<file path="src/rtl/sw_uart_pkg.sv">
// ============================================================================
// Module : sw_uart_pkg
// Brief  : Shared constants, state encodings and ASCII helper for the score UART.
// Rev    : 1.0 - initial release
// ============================================================================
`default_nettype none

package sw_uart_pkg;

   localparam logic [7:0] ASCII_CR = 8'h0D;
   localparam logic [7:0] ASCII_LF = 8'h0A;
   localparam logic [7:0] ASCII_0  = 8'h30;
   localparam logic [7:0] ASCII_A  = 8'h41;

   typedef enum logic [1:0] {
      TX_IDLE  = 2'd0,
      TX_START = 2'd1,
      TX_DATA  = 2'd2,
      TX_STOP  = 2'd3
   } tx_state_t;

   typedef enum logic [0:0] {
      FR_IDLE = 1'b0,
      FR_SEND = 1'b1
   } frame_state_t;

   function automatic logic [7:0] nibble_to_ascii(input logic [3:0] nib);
      if (nib < 4'd10)
         return ASCII_0 + {4'h0, nib};
      else
         return ASCII_A + ({4'h0, nib} - 8'd10);
   endfunction

endpackage

`default_nettype wire

</file>
<file path="src/rtl/uart_byte_tx.sv">
// ============================================================================
// Module : uart_byte_tx
// Brief  : 8N1 byte serializer; accepts a new byte on the last stop cycle so
//          consecutive characters leave no idle gap.
// Rev    : 1.0 - initial release
// ============================================================================
`default_nettype none

module uart_byte_tx
   import sw_uart_pkg::*;
#(
   parameter int CLKS_PER_BIT = 434
) (
   input  logic       clk,
   input  logic       rst,
   input  logic       i_start,
   input  logic [7:0] i_byte,
   output logic       o_txd,
   output logic       o_ready,
   output logic       o_byte_done
);

   localparam int              BAUD_W      = (CLKS_PER_BIT > 1) ? $clog2(CLKS_PER_BIT) : 1;
   localparam logic [BAUD_W-1:0] C_BAUD_LAST = BAUD_W'(CLKS_PER_BIT - 1);

   tx_state_t         r_state;
   tx_state_t         w_state_nxt;
   logic [BAUD_W-1:0] r_baud;
   logic [2:0]        r_bit;
   logic [7:0]        r_shift;
   logic              w_bit_end;
   logic              w_load;

   assign w_bit_end   = (r_state != TX_IDLE) && (r_baud == C_BAUD_LAST);
   assign o_byte_done = (r_state == TX_STOP) && w_bit_end;
   assign o_ready     = (r_state == TX_IDLE) || o_byte_done;
   assign w_load      = o_ready && i_start;

   always_ff @(posedge clk) begin
      if (rst)
         r_state <= TX_IDLE;
      else
         r_state <= w_state_nxt;
   end

   always_comb begin
      w_state_nxt = r_state;
      case (r_state)
         TX_IDLE:  if (i_start) w_state_nxt = TX_START;
         TX_START: if (w_bit_end) w_state_nxt = TX_DATA;
         TX_DATA:  if (w_bit_end && (r_bit == 3'd7)) w_state_nxt = TX_STOP;
         TX_STOP:  if (w_bit_end) w_state_nxt = i_start ? TX_START : TX_IDLE;
         default:  w_state_nxt = TX_IDLE;
      endcase
   end

   // r_bit wraps 7 -> 0 on its own, so it is already cleared for the next byte
   always_ff @(posedge clk) begin
      if (rst) begin
         r_baud  <= '0;
         r_bit   <= 3'd0;
         r_shift <= 8'h00;
      end else begin
         r_baud <= ((r_state == TX_IDLE) || w_bit_end) ? '0 : r_baud + BAUD_W'(1);
         if ((r_state == TX_DATA) && w_bit_end)
            r_bit <= r_bit + 3'd1;
         if (w_load)
            r_shift <= i_byte;
         else if ((r_state == TX_DATA) && w_bit_end)
            r_shift <= {1'b0, r_shift[7:1]};
      end
   end

   always_comb begin
      o_txd = 1'b1;
      case (r_state)
         TX_START: o_txd = 1'b0;
         TX_DATA:  o_txd = r_shift[0];
         default:  o_txd = 1'b1;
      endcase
   end

endmodule

`default_nettype wire

</file>
<file path="src/rtl/score_uart_tx.sv">
// ============================================================================
// Module : score_uart_tx
// Brief  : Sends each score as uppercase hex text plus CR LF over an 8N1 UART,
//          with one pending slot behind the frame in flight.
// Rev    : 1.0 - initial release
// ============================================================================
`default_nettype none

module score_uart_tx
   import sw_uart_pkg::*;
#(
   parameter int CLK_FREQ = 50_000_000,
   parameter int BAUD     = 115_200,
   parameter int DATA_W   = 18
) (
   input  logic              clk,
   input  logic              rst,
   input  logic              i_valid,
   input  logic [DATA_W-1:0] i_data,
   output logic              o_txd,
   output logic              o_busy,
   output logic              o_done,
   output logic              o_drop
);

   localparam int CLKS_PER_BIT = CLK_FREQ / BAUD;
   localparam int NUM_DIGITS   = (DATA_W + 3) / 4;
   localparam int NUM_CHARS    = NUM_DIGITS + 2;
   localparam int PAD_W        = NUM_DIGITS * 4;
   localparam int CHAR_W       = $clog2(NUM_CHARS);
   localparam logic [CHAR_W-1:0] C_LAST_CHAR = CHAR_W'(NUM_CHARS - 1);

   function automatic logic [7:0] char_byte(input logic [DATA_W-1:0] score,
                                            input logic [CHAR_W-1:0] idx);
      logic [PAD_W-1:0] padded;
      int               shamt;
      padded = PAD_W'(score);
      if (int'(idx) < NUM_DIGITS) begin
         shamt = 4 * (NUM_DIGITS - 1 - int'(idx));
         return nibble_to_ascii(padded[shamt +: 4]);
      end else if (int'(idx) == NUM_DIGITS) begin
         return ASCII_CR;
      end else begin
         return ASCII_LF;
      end
   endfunction

   frame_state_t      r_state;
   frame_state_t      w_state_nxt;
   logic [DATA_W-1:0] r_active;
   logic [DATA_W-1:0] r_pend;
   logic              r_pend_full;
   logic [CHAR_W-1:0] r_char;
   logic              r_done;

   logic              w_sending;
   logic              w_byte_done;
   logic              w_tx_ready;
   logic              w_last_char;
   logic              w_frame_end;
   logic              w_next_char;
   logic              w_start_frame;
   logic              w_drop;
   logic [DATA_W-1:0] w_new_score;
   logic              w_tx_start;
   logic [7:0]        w_tx_byte;
   logic              w_txd;

   assign w_sending   = (r_state == FR_SEND);
   assign w_last_char = (r_char == C_LAST_CHAR);
   assign w_frame_end = w_sending && w_byte_done && w_last_char;
   assign w_next_char = w_sending && w_byte_done && !w_last_char;

   // A new frame's first byte comes straight from its source so the start bit is not delayed
   assign w_start_frame = (!w_sending && i_valid) || (w_frame_end && (r_pend_full || i_valid));
   assign w_new_score   = (w_frame_end && r_pend_full) ? r_pend : i_data;
   assign w_drop        = w_sending && !w_frame_end && i_valid && r_pend_full;
   assign w_tx_start    = w_start_frame || w_next_char;
   assign w_tx_byte     = w_start_frame ? char_byte(w_new_score, '0)
                                        : char_byte(r_active, r_char + CHAR_W'(1));

   uart_byte_tx #(
      .CLKS_PER_BIT (CLKS_PER_BIT)
   ) u_byte_tx (
      .clk         (clk),
      .rst         (rst),
      .i_start     (w_tx_start),
      .i_byte      (w_tx_byte),
      .o_txd       (w_txd),
      .o_ready     (w_tx_ready),
      .o_byte_done (w_byte_done)
   );

   always_ff @(posedge clk) begin
      if (rst)
         r_state <= FR_IDLE;
      else
         r_state <= w_state_nxt;
   end

   always_comb begin
      w_state_nxt = r_state;
      case (r_state)
         FR_IDLE: if (i_valid) w_state_nxt = FR_SEND;
         FR_SEND: if (w_frame_end && !(r_pend_full || i_valid)) w_state_nxt = FR_IDLE;
         default: w_state_nxt = FR_IDLE;
      endcase
   end

   always_ff @(posedge clk) begin
      if (rst) begin
         r_active    <= '0;
         r_pend      <= '0;
         r_pend_full <= 1'b0;
         r_char      <= '0;
         r_done      <= 1'b0;
      end else begin
         r_done <= w_frame_end;
         if (w_start_frame) begin
            r_active <= w_new_score;
            r_char   <= '0;
         end else if (w_next_char) begin
            r_char <= r_char + CHAR_W'(1);
         end
         // At frame end an empty slot lets i_data go straight to active
         if (w_frame_end) begin
            if (r_pend_full && i_valid)
               r_pend <= i_data;
            else if (r_pend_full)
               r_pend_full <= 1'b0;
         end else if (w_sending && i_valid && !r_pend_full) begin
            r_pend      <= i_data;
            r_pend_full <= 1'b1;
         end
      end
   end

   always_comb begin
      o_txd  = w_txd;
      o_busy = (r_state != FR_IDLE) || r_pend_full;
      o_done = r_done;
      o_drop = w_drop;
   end

endmodule

`default_nettype wire

</file>
<file path="config.mk">
export PLATFORM = asap7
export DESIGN_NAME = score_uart_tx
export DESIGN_NICKNAME = d
export VERILOG_FILES = /design/src/rtl/sw_uart_pkg.sv /design/src/rtl/uart_byte_tx.sv /design/src/rtl/score_uart_tx.sv
export SDC_FILE = /design/constraint.sdc
export NUM_CORES = 1
export LEC_CHECK = 0
export ABC_AREA = 0
export BUFFER_PORTS_ARGS = -buffer_cell BUFx2_ASAP7_75t_R
export CELL_PAD_IN_SITES_DETAIL_PLACEMENT = 0
export CELL_PAD_IN_SITES_GLOBAL_PLACEMENT = 1
export CORE_MARGIN = 1.2
export CORE_UTILIZATION = 49
export CORNER = BC
export DETAILED_ROUTE_END_ITERATION = 16
export PLACE_DENSITY_LB_ADDON = 0.15
export SLEW_MARGIN = 20
export SYNTH_ARGS = -nofsm -noshare
export SYNTH_HDL_FRONTEND = slang
export SYNTH_SLANG_ARGS = --single-unit
</file>
<file path="constraint.sdc">
# times in ps, capacitances in fF
create_clock -name clk -period 290 [get_ports clk]
set_input_delay 0 -clock clk [delete_from_list [all_inputs] [get_ports clk]]
set_output_delay 0 -clock clk [all_outputs]
set_load 1 [all_outputs]
</file>
==> results of run 1 <==
[power breakdown]
| group | switching (mW) | internal [mW] | total, mW |
|---|---|---|---|
| sequential | 0.0153 | 0.345 | 0.360 |
| clock | 0.130 | 0.176 | 0.305 |
| combinational | 0.0432 | 0.0590 | 0.102 |
| total | 0.188 | 0.580 | 0.768 |
[critical path, delay by kind of cell, from the launching register on]
family / cells / cell delay (ps)
simple gates: 4 / 106
flops: 1 / 52
compound gates: 2 / 41
buf+inv: 2 / 33
[layout by cell type (no fill, tap or decap), types with 13 or more instances in the layout]
cell      count
DFFHQNx1     63
AO21x1       13
OR3x1        14
OR2x2        21
AND2x2       26
OA211x2      24
BUFx2        92
INVx1        30
AND3x1       18
NAND2x1      52
[area by class of cell]
class	count	area, µm²	area share (%)
Clock buffer	14	2.00	3.31
Inverter	33	1.49	2.46
Sequential cell	63	18.4	30.4
Clock inverter	2	0.146	0.241
Timing Repair Buffer	90	6.78	11.2
Tap cell	74	2.16	3.57
Multi-Input combinational cell	267	29.5	48.8
[what timing repair did]
item                                    in CTS  in global routing
endpoints found under the hold margin       42                  0
endpoints found under the setup margin       0                  0
hold buffers                                59                  0
setup buffers                                0                  0
[layer usage]
metal / share of wire, % / vias up / global-route usage [%] / routed length [µm]
M3: 45 / 145 / 13.6 / 430
M2: 45 / 1984 / 18.9 / 431
M4: 7.4 / 27 / 1.95 / 71
M7: 0 / - / 0 / 0
M1: - / 1526 / - / -
M6: 0 / 0 / 0 / 0
M5: 2.2 / 0 / 2.26 / 21
[sequential cells by signal, indices dropped and copies added (netlist names)]
| register | count |
|---|---|
| o_done | 1 |
| r_active | 18 |
| r_char | 3 |
| r_pend | 18 |
| r_pend_full | 1 |
| r_state | 1 |
| u_byte_tx.r_baud | 9 |
| u_byte_tx.r_bit | 3 |
| u_byte_tx.r_shift | 7 |
| u_byte_tx.r_state | 2 |
[logic make-up (layout without fill, tap and decap cells)]
| family | Yosys count | after routing |
|---|---|---|
| AOI/OAI and AO/OA | 95 | 95 |
| DFF | 63 | 63 |
| adders and majority gates | 1 | 1 |
| buffers and inverters | 57 | 139 |
| xor gates and xnor gates | 8 | 8 |
| and+or+nand+nor | 163 | 163 |
[per-stage QoR]
stage                     power [mW]  utilization, %
after CTS                      0.770            59.2
final                          0.768            59.2
after detailed placement       0.457            52.9
after global placement         0.456            52.9
after global routing           0.788            59.2
after floorplan                0.448               -
[worst paths after layout]
path                           to  slack [ps]  cells after the start
min reg2reg  u_byte_tx.r_shift[5]          42                      1
min          u_byte_tx.r_shift[0]           5                      5
max reg2reg             r_pend[0]          29                      8
max                     r_pend[0]          29                      8
==> summary.md, run 1 <==
| Metric | Value |
|---|---|
| Final setup margin | `about 29 ps` |
| Die Area | `roughly 160 µm²` |
| Worst slew pin tran | `~79 ps` |
| Share of layout cells above drive strength 1 | `between 40% and 50%` |
| Mean Syn Cell Area | `0.134 µm²` |
| Worst Setup Start Kind | `flop` |
| Crit share post-route | `between 80% and 90%` |
| Syn. warnings | `1` |
| Setup_tns | `0 ps` |
| Xor/xnor share of the synthesized area | `about 2.5%` |
| Area contributors post-synth | `DFFHQNx1, NAND2x1, OA211x2` |
| Num CTS Buffers | `9` |
| Final setup vio count | `0` |
| Vias in the first global route | `~3,500` |
| CTS tree | `built` |
| CTS Sinks | `63` |
| DRT Wirelength | `roughly 960 µm` |
| Number of synthesized register bits | `63` |
| Remaining global-route overflow | `0` |
| Synthesized-area fraction occupied by adder cells | `less than 1%` |
| Hold Path Origin | `rst` |
| Core Area | `slightly above 100 µm²` |
| Drt initial violations | `64` |
| Initial Util | `approximately half` |
| Die width | `~13 µm` |
| GPL Wtd Cong | `0.550` |
| Power Density | `12,700 mW/mm²` |
| Final Hold Fails | `0` |
| Sequential-to-total area share from yosys stat | `35.4%` |
| Pins Over Slew Limit | `0` |
| Slew margin rel. | `between 70% and 80%` |
| Diode count | `0` |
| P_leak | `approximately 38 nW` |
| Root buffer cell | `BUFx2` |
| Max Buffers Root-to-Sink | `2` |
| Hold WS | `4.56 ps` |
| First-pass GRT wire length | `approximately 1600 µm` |
| Port-buffer cells | `24` |
| Synth top cells by count | `DFFHQNx1, NAND2x1, INVx1, AND2x2, OA211x2` |
| Crit-path cells | `NAND2x1, OR5x1, OR5x1, AO21x1, BUFx6f, NAND2x1, OA211x2, BUFx2` |
| Worst min-delay path class | `in -> reg` |
| Initial DRT Pass Iterations | `3` |
| Max incr delay on CP | `between 50 and 60 ps` |
| Post-Layout Cell Count | `roughly 540` |
| PostCTS Resize Cnt | `0` |
| Synth Net Count | `between 400 and 500` |
| Yosys top cell area share | `a little over a third` |
| Area grow syn2layout | `16.3%` |
| Most used DFF post-synth | `DFFHQNx1` |
| Post-route ant nets | `0` |
| Largest net degree at the start of global routing | `37` |
| Fill count | `roughly 560` |
| Vias | `about 3,700` |
| CP Max Fanout | `36` |
| Max Fclk | `between 3 and 4 GHz` |
| Synth Cell Area | `between 50 and 60 µm²` |
| Clock slew at reported path FFs | `about 26 ps` |
| Tmin final | `between 200 and 300 ps` |
| Skew-Pair Late Insertion Delay | `46 ps` |
| Worst reg2reg path startpoint | `u_byte_tx.r_baud[3]` |
| Worst Setup End Kind | `flop` |
| Critical path launch point | `u_byte_tx.r_baud[3]` |
| Largest family of logic cells by synthesized area | `simple AND/OR/NAND/NOR gates` |
| Routed length per instance | `~1.8 µm` |
| Rows | `37` |
| FFs w/ async S/R, synth | `0%` |
| Final Instance Area | `60.4 µm²` |
| Run status | `complete, no violations` |
| Leading area contributor after synthesis | `DFFHQNx1` |
| Placed insts | `468` |
| Ports | `25` |
| Compound-cell area share of the yosys netlist | `roughly 24%` |
| Drt via density | `between 6 and 7` |
| DIE HEIGHT | `between 10 and 15 µm` |
| Final worst clock skew | `about 3.7 ps` |
| Post-route DRC | `0` |
| Placed inst area | `approximately 54 µm²` |
| Layout Nets | `a little under 500` |
| Synth cell types | `just over 40` |
| Critical Path AT | `about 300 ps` |
| Count leader, synth | `DFFHQNx1` |
| RSZ-0062 raised after global routing | `false` |
| Worst vdd ir | `between 5 and 6 mV` |
| Critical path's slowest cell | `DFFHQNx1` |
| Critical path type | `reg -> reg` |
| Critical Path RT | `~330 ps` |
| Hpwl dp | `approximately 660 µm` |
| CTS H-tree lvls | `3` |
| DP Worst Slack | `around 46 ps` |
| Simple-Gate Fraction of Synth Area | `between 20% and 30%` |
| GRT Total Usage | `around 7.5%` |
| Synth Instances | `between 300 and 400` |
| Max_cap viols | `0` |
Power figures use the tool's default switching activity.
==> inputs of run 2 (changes only) <==
- ABC_CLOCK_PERIOD_IN_PS: unset -> 290
- REMOVE_ABC_BUFFERS: unset -> 1
- SETUP_SLACK_MARGIN: unset -> 10.0
==> run 2 against run 1 <==
Against the previous run: largest cell class unchanged; global-route usage is 0.10 points higher; highest routed layer unchanged; clock power is 30% lower; sequential power hardly changed.
==> summary.md, run 2 (synthesized netlist as in run 1, its figures left out) <==
| Metric | Value |
|---|---|
| Run status | `complete, no violations` |
| CTS tree | `built` |
| Clock slew at reported path FFs | `24 ps (-2 ps)` |
| Critical Path AT | `301 ps (about the same)` |
| Hpwl dp | `674 µm (+1.6%)` |
| Placed inst area | `54.6 µm² (+1.2%)` |
| DIE HEIGHT | `12.7 µm (unchanged)` |
| Rows | `37 (unchanged)` |
| Largest registers | `r_active (18), r_pend (18), u_byte_tx.r_baud (9)` |
| Area grow syn2layout | `16.4% (about the same)` |
| Power Density | `11,300 mW/mm² (-12%)` |
| Tmin final | `262 ps (+1.44 ps)` |
| Num CTS Buffers | `9 (unchanged)` |
| Most common cell after layout, fill and taps aside | `BUFx2` |
| GPL Wtd Cong | `0.547 (-0.51%)` |
| CP Max Fanout | `16 (-56%)` |
| Post-route DRC | `0 (unchanged)` |
| Final worst clock skew | `3.54 ps (-0.167 ps)` |
| Final setup vio count | `0 (unchanged)` |
| Die Area | `161 µm² (unchanged)` |
| Hold WS | `7.18 ps (+2.63 ps)` |
| Final Hold Fails | `0 (unchanged)` |
| CTS H-tree lvls | `3 (unchanged)` |
| P_leak | `38.3 nW (+0.39%)` |
| Final Instance Area | `60.4 µm² (about the same)` |
| Vias in the first global route | `3,511 (+0.77%)` |
| Worst vdd ir | `3.59 mV (-31%)` |
| Skew-Pair Late Insertion Delay | `46 ps (about the same)` |
| Total power | `0.680 mW (-11%)` |
| Ports | `25 (unchanged)` |
| Port-buffer cells | `24 (unchanged)` |
| Slew margin rel. | `73.3% (-2.1 points)` |
| CTS Sinks | `63 (unchanged)` |
| Core Area | `102 µm² (unchanged)` |
| Setup_tns | `0 ps (unchanged)` |
| DRT Wirelength | `972 µm (+1.8%)` |
| Worst Setup End Kind | `flop` |
| GRT Total Usage | `7.61% (+0.10 points)` |
| Remaining global-route overflow | `0 (unchanged)` |
| Largest net degree at the start of global routing | `22 (-41%)` |
| Initial DRT Pass Iterations | `4 (+1)` |
| Critical path type | `reg -> reg` |
| Drt initial violations | `59 (-7.8%)` |
| Max_cap viols | `0 (unchanged)` |
| Drt via density | `6.87 (+1.3%)` |
| Diode count | `0 (unchanged)` |
| Max Fclk | `3.82 GHz (-0.55%)` |
| Crit share post-route | `90.4% (+0.50 points)` |
| Layout Nets | `493 (+1.6%)` |
| Max Buffers Root-to-Sink | `2 (unchanged)` |
| Routed length per instance | `1.76 µm (+0.30%)` |
| Worst slew pin tran | `85.4 ps (+6.83 ps)` |
| Die width | `12.7 µm (unchanged)` |
| Worst Setup Start Kind | `flop` |
| Root buffer cell | `BUFx2` |
| Share of layout cells above drive strength 1 | `48.6% (+0.88 points)` |
| Initial Util | `50.9% (unchanged)` |
| Pins Over Slew Limit | `0 (unchanged)` |
| Vias | `3,784 (+2.8%)` |
| Layout Utilization | `59.3% (about the same)` |
| Worst min-delay path class | `in -> reg` |
| RSZ-0062 raised after global routing | `false` |
| Post-route ant nets | `0 (unchanged)` |
| Most frequent cells in the layout | `BUFx2, DFFHQNx1, NAND2x1, INVx1, AND2x2` |
| Critical Path RT | `329 ps (about the same)` |
| First-pass GRT wire length | `1610 µm (about the same)` |
| Post-CTS setup buffers | `0 (unchanged)` |
run 2: cell types whose count changed in the layout (fill, tap and decap cells not counted):
cell,change
BUFx2,+3
BUFx24,-2
BUFx3,+6
BUFx6f,+1
run 2: worst paths after layout:
| check | from | endpoint | slack, ps | cells after the start |
|---|---|---|---|---|
| max | u_byte_tx.r_baud[3] | r_pend[11] | 28 | 8 |
| max reg2reg | u_byte_tx.r_baud[3] | r_pend[11] | 28 | 8 |
| min | i_data[9] | r_active[9] | 7 | 5 |
| min reg2reg | u_byte_tx.r_shift[5] | u_byte_tx.r_shift[5] | 41 | 1 |
run 2: worst max-delay path, cell delays in order (launching register included):
cell	delay (ps)
DFFHQNx1	52
NAND2x1	8
OR5x1	40
OR5x1	38
AO21x1	40
BUFx6f	29
NAND2x1	10
OA211x2	20
BUFx2	13
run 2: report_power, final:
part	internal [mW]	leakage, nW	switching [mW]
clock network	0.0930	0.979	0.122
logic	0.0606	27.0	0.0457
registers	0.345	10.3	0.0133
run 2: through the flow:
| stage | std cells | setup WS [ps] |
|---|---|---|
| floorplan | 363 | -20.4 |
| global placement | 475 | 42.4 |
| detailed placement | 475 | 39.1 |
| CTS | 550 | 29.2 |
| global route | 551 | 20.6 |
| finish | 551 | 27.9 |
run 2: per-layer routing:
metal | part of all wire [%] | wire length [µm] | global-route usage, % | vias to the layer above
M4 | 7.8 | 76 | 2.57 | 26
M6 | 0 | 0 | 0 | 0
M3 | 46 | 448 | 13.9 | 156
M2 | 44 | 423 | 18.3 | 2060
M5 | 2.5 | 24 | 2.52 | 0
M1 | - | - | - | 1542
M7 | 0 | 0 | 0 | -
run 2: final cells by class:
type	count	area, µm²
clock inverters	2	0.146
inverters	33	1.49
fillers	574	41.5
clock buffers	14	1.27
multi-input cells	267	29.5
well taps	74	2.16
repair buffers	98	7.52
flip-flops and latches	63	18.4
run 2: repair_timing:
action                    4_1_cts  5_1_grt
hold buffers                   59        1
hold endpoints to repair       42        1
resized for setup               0        0
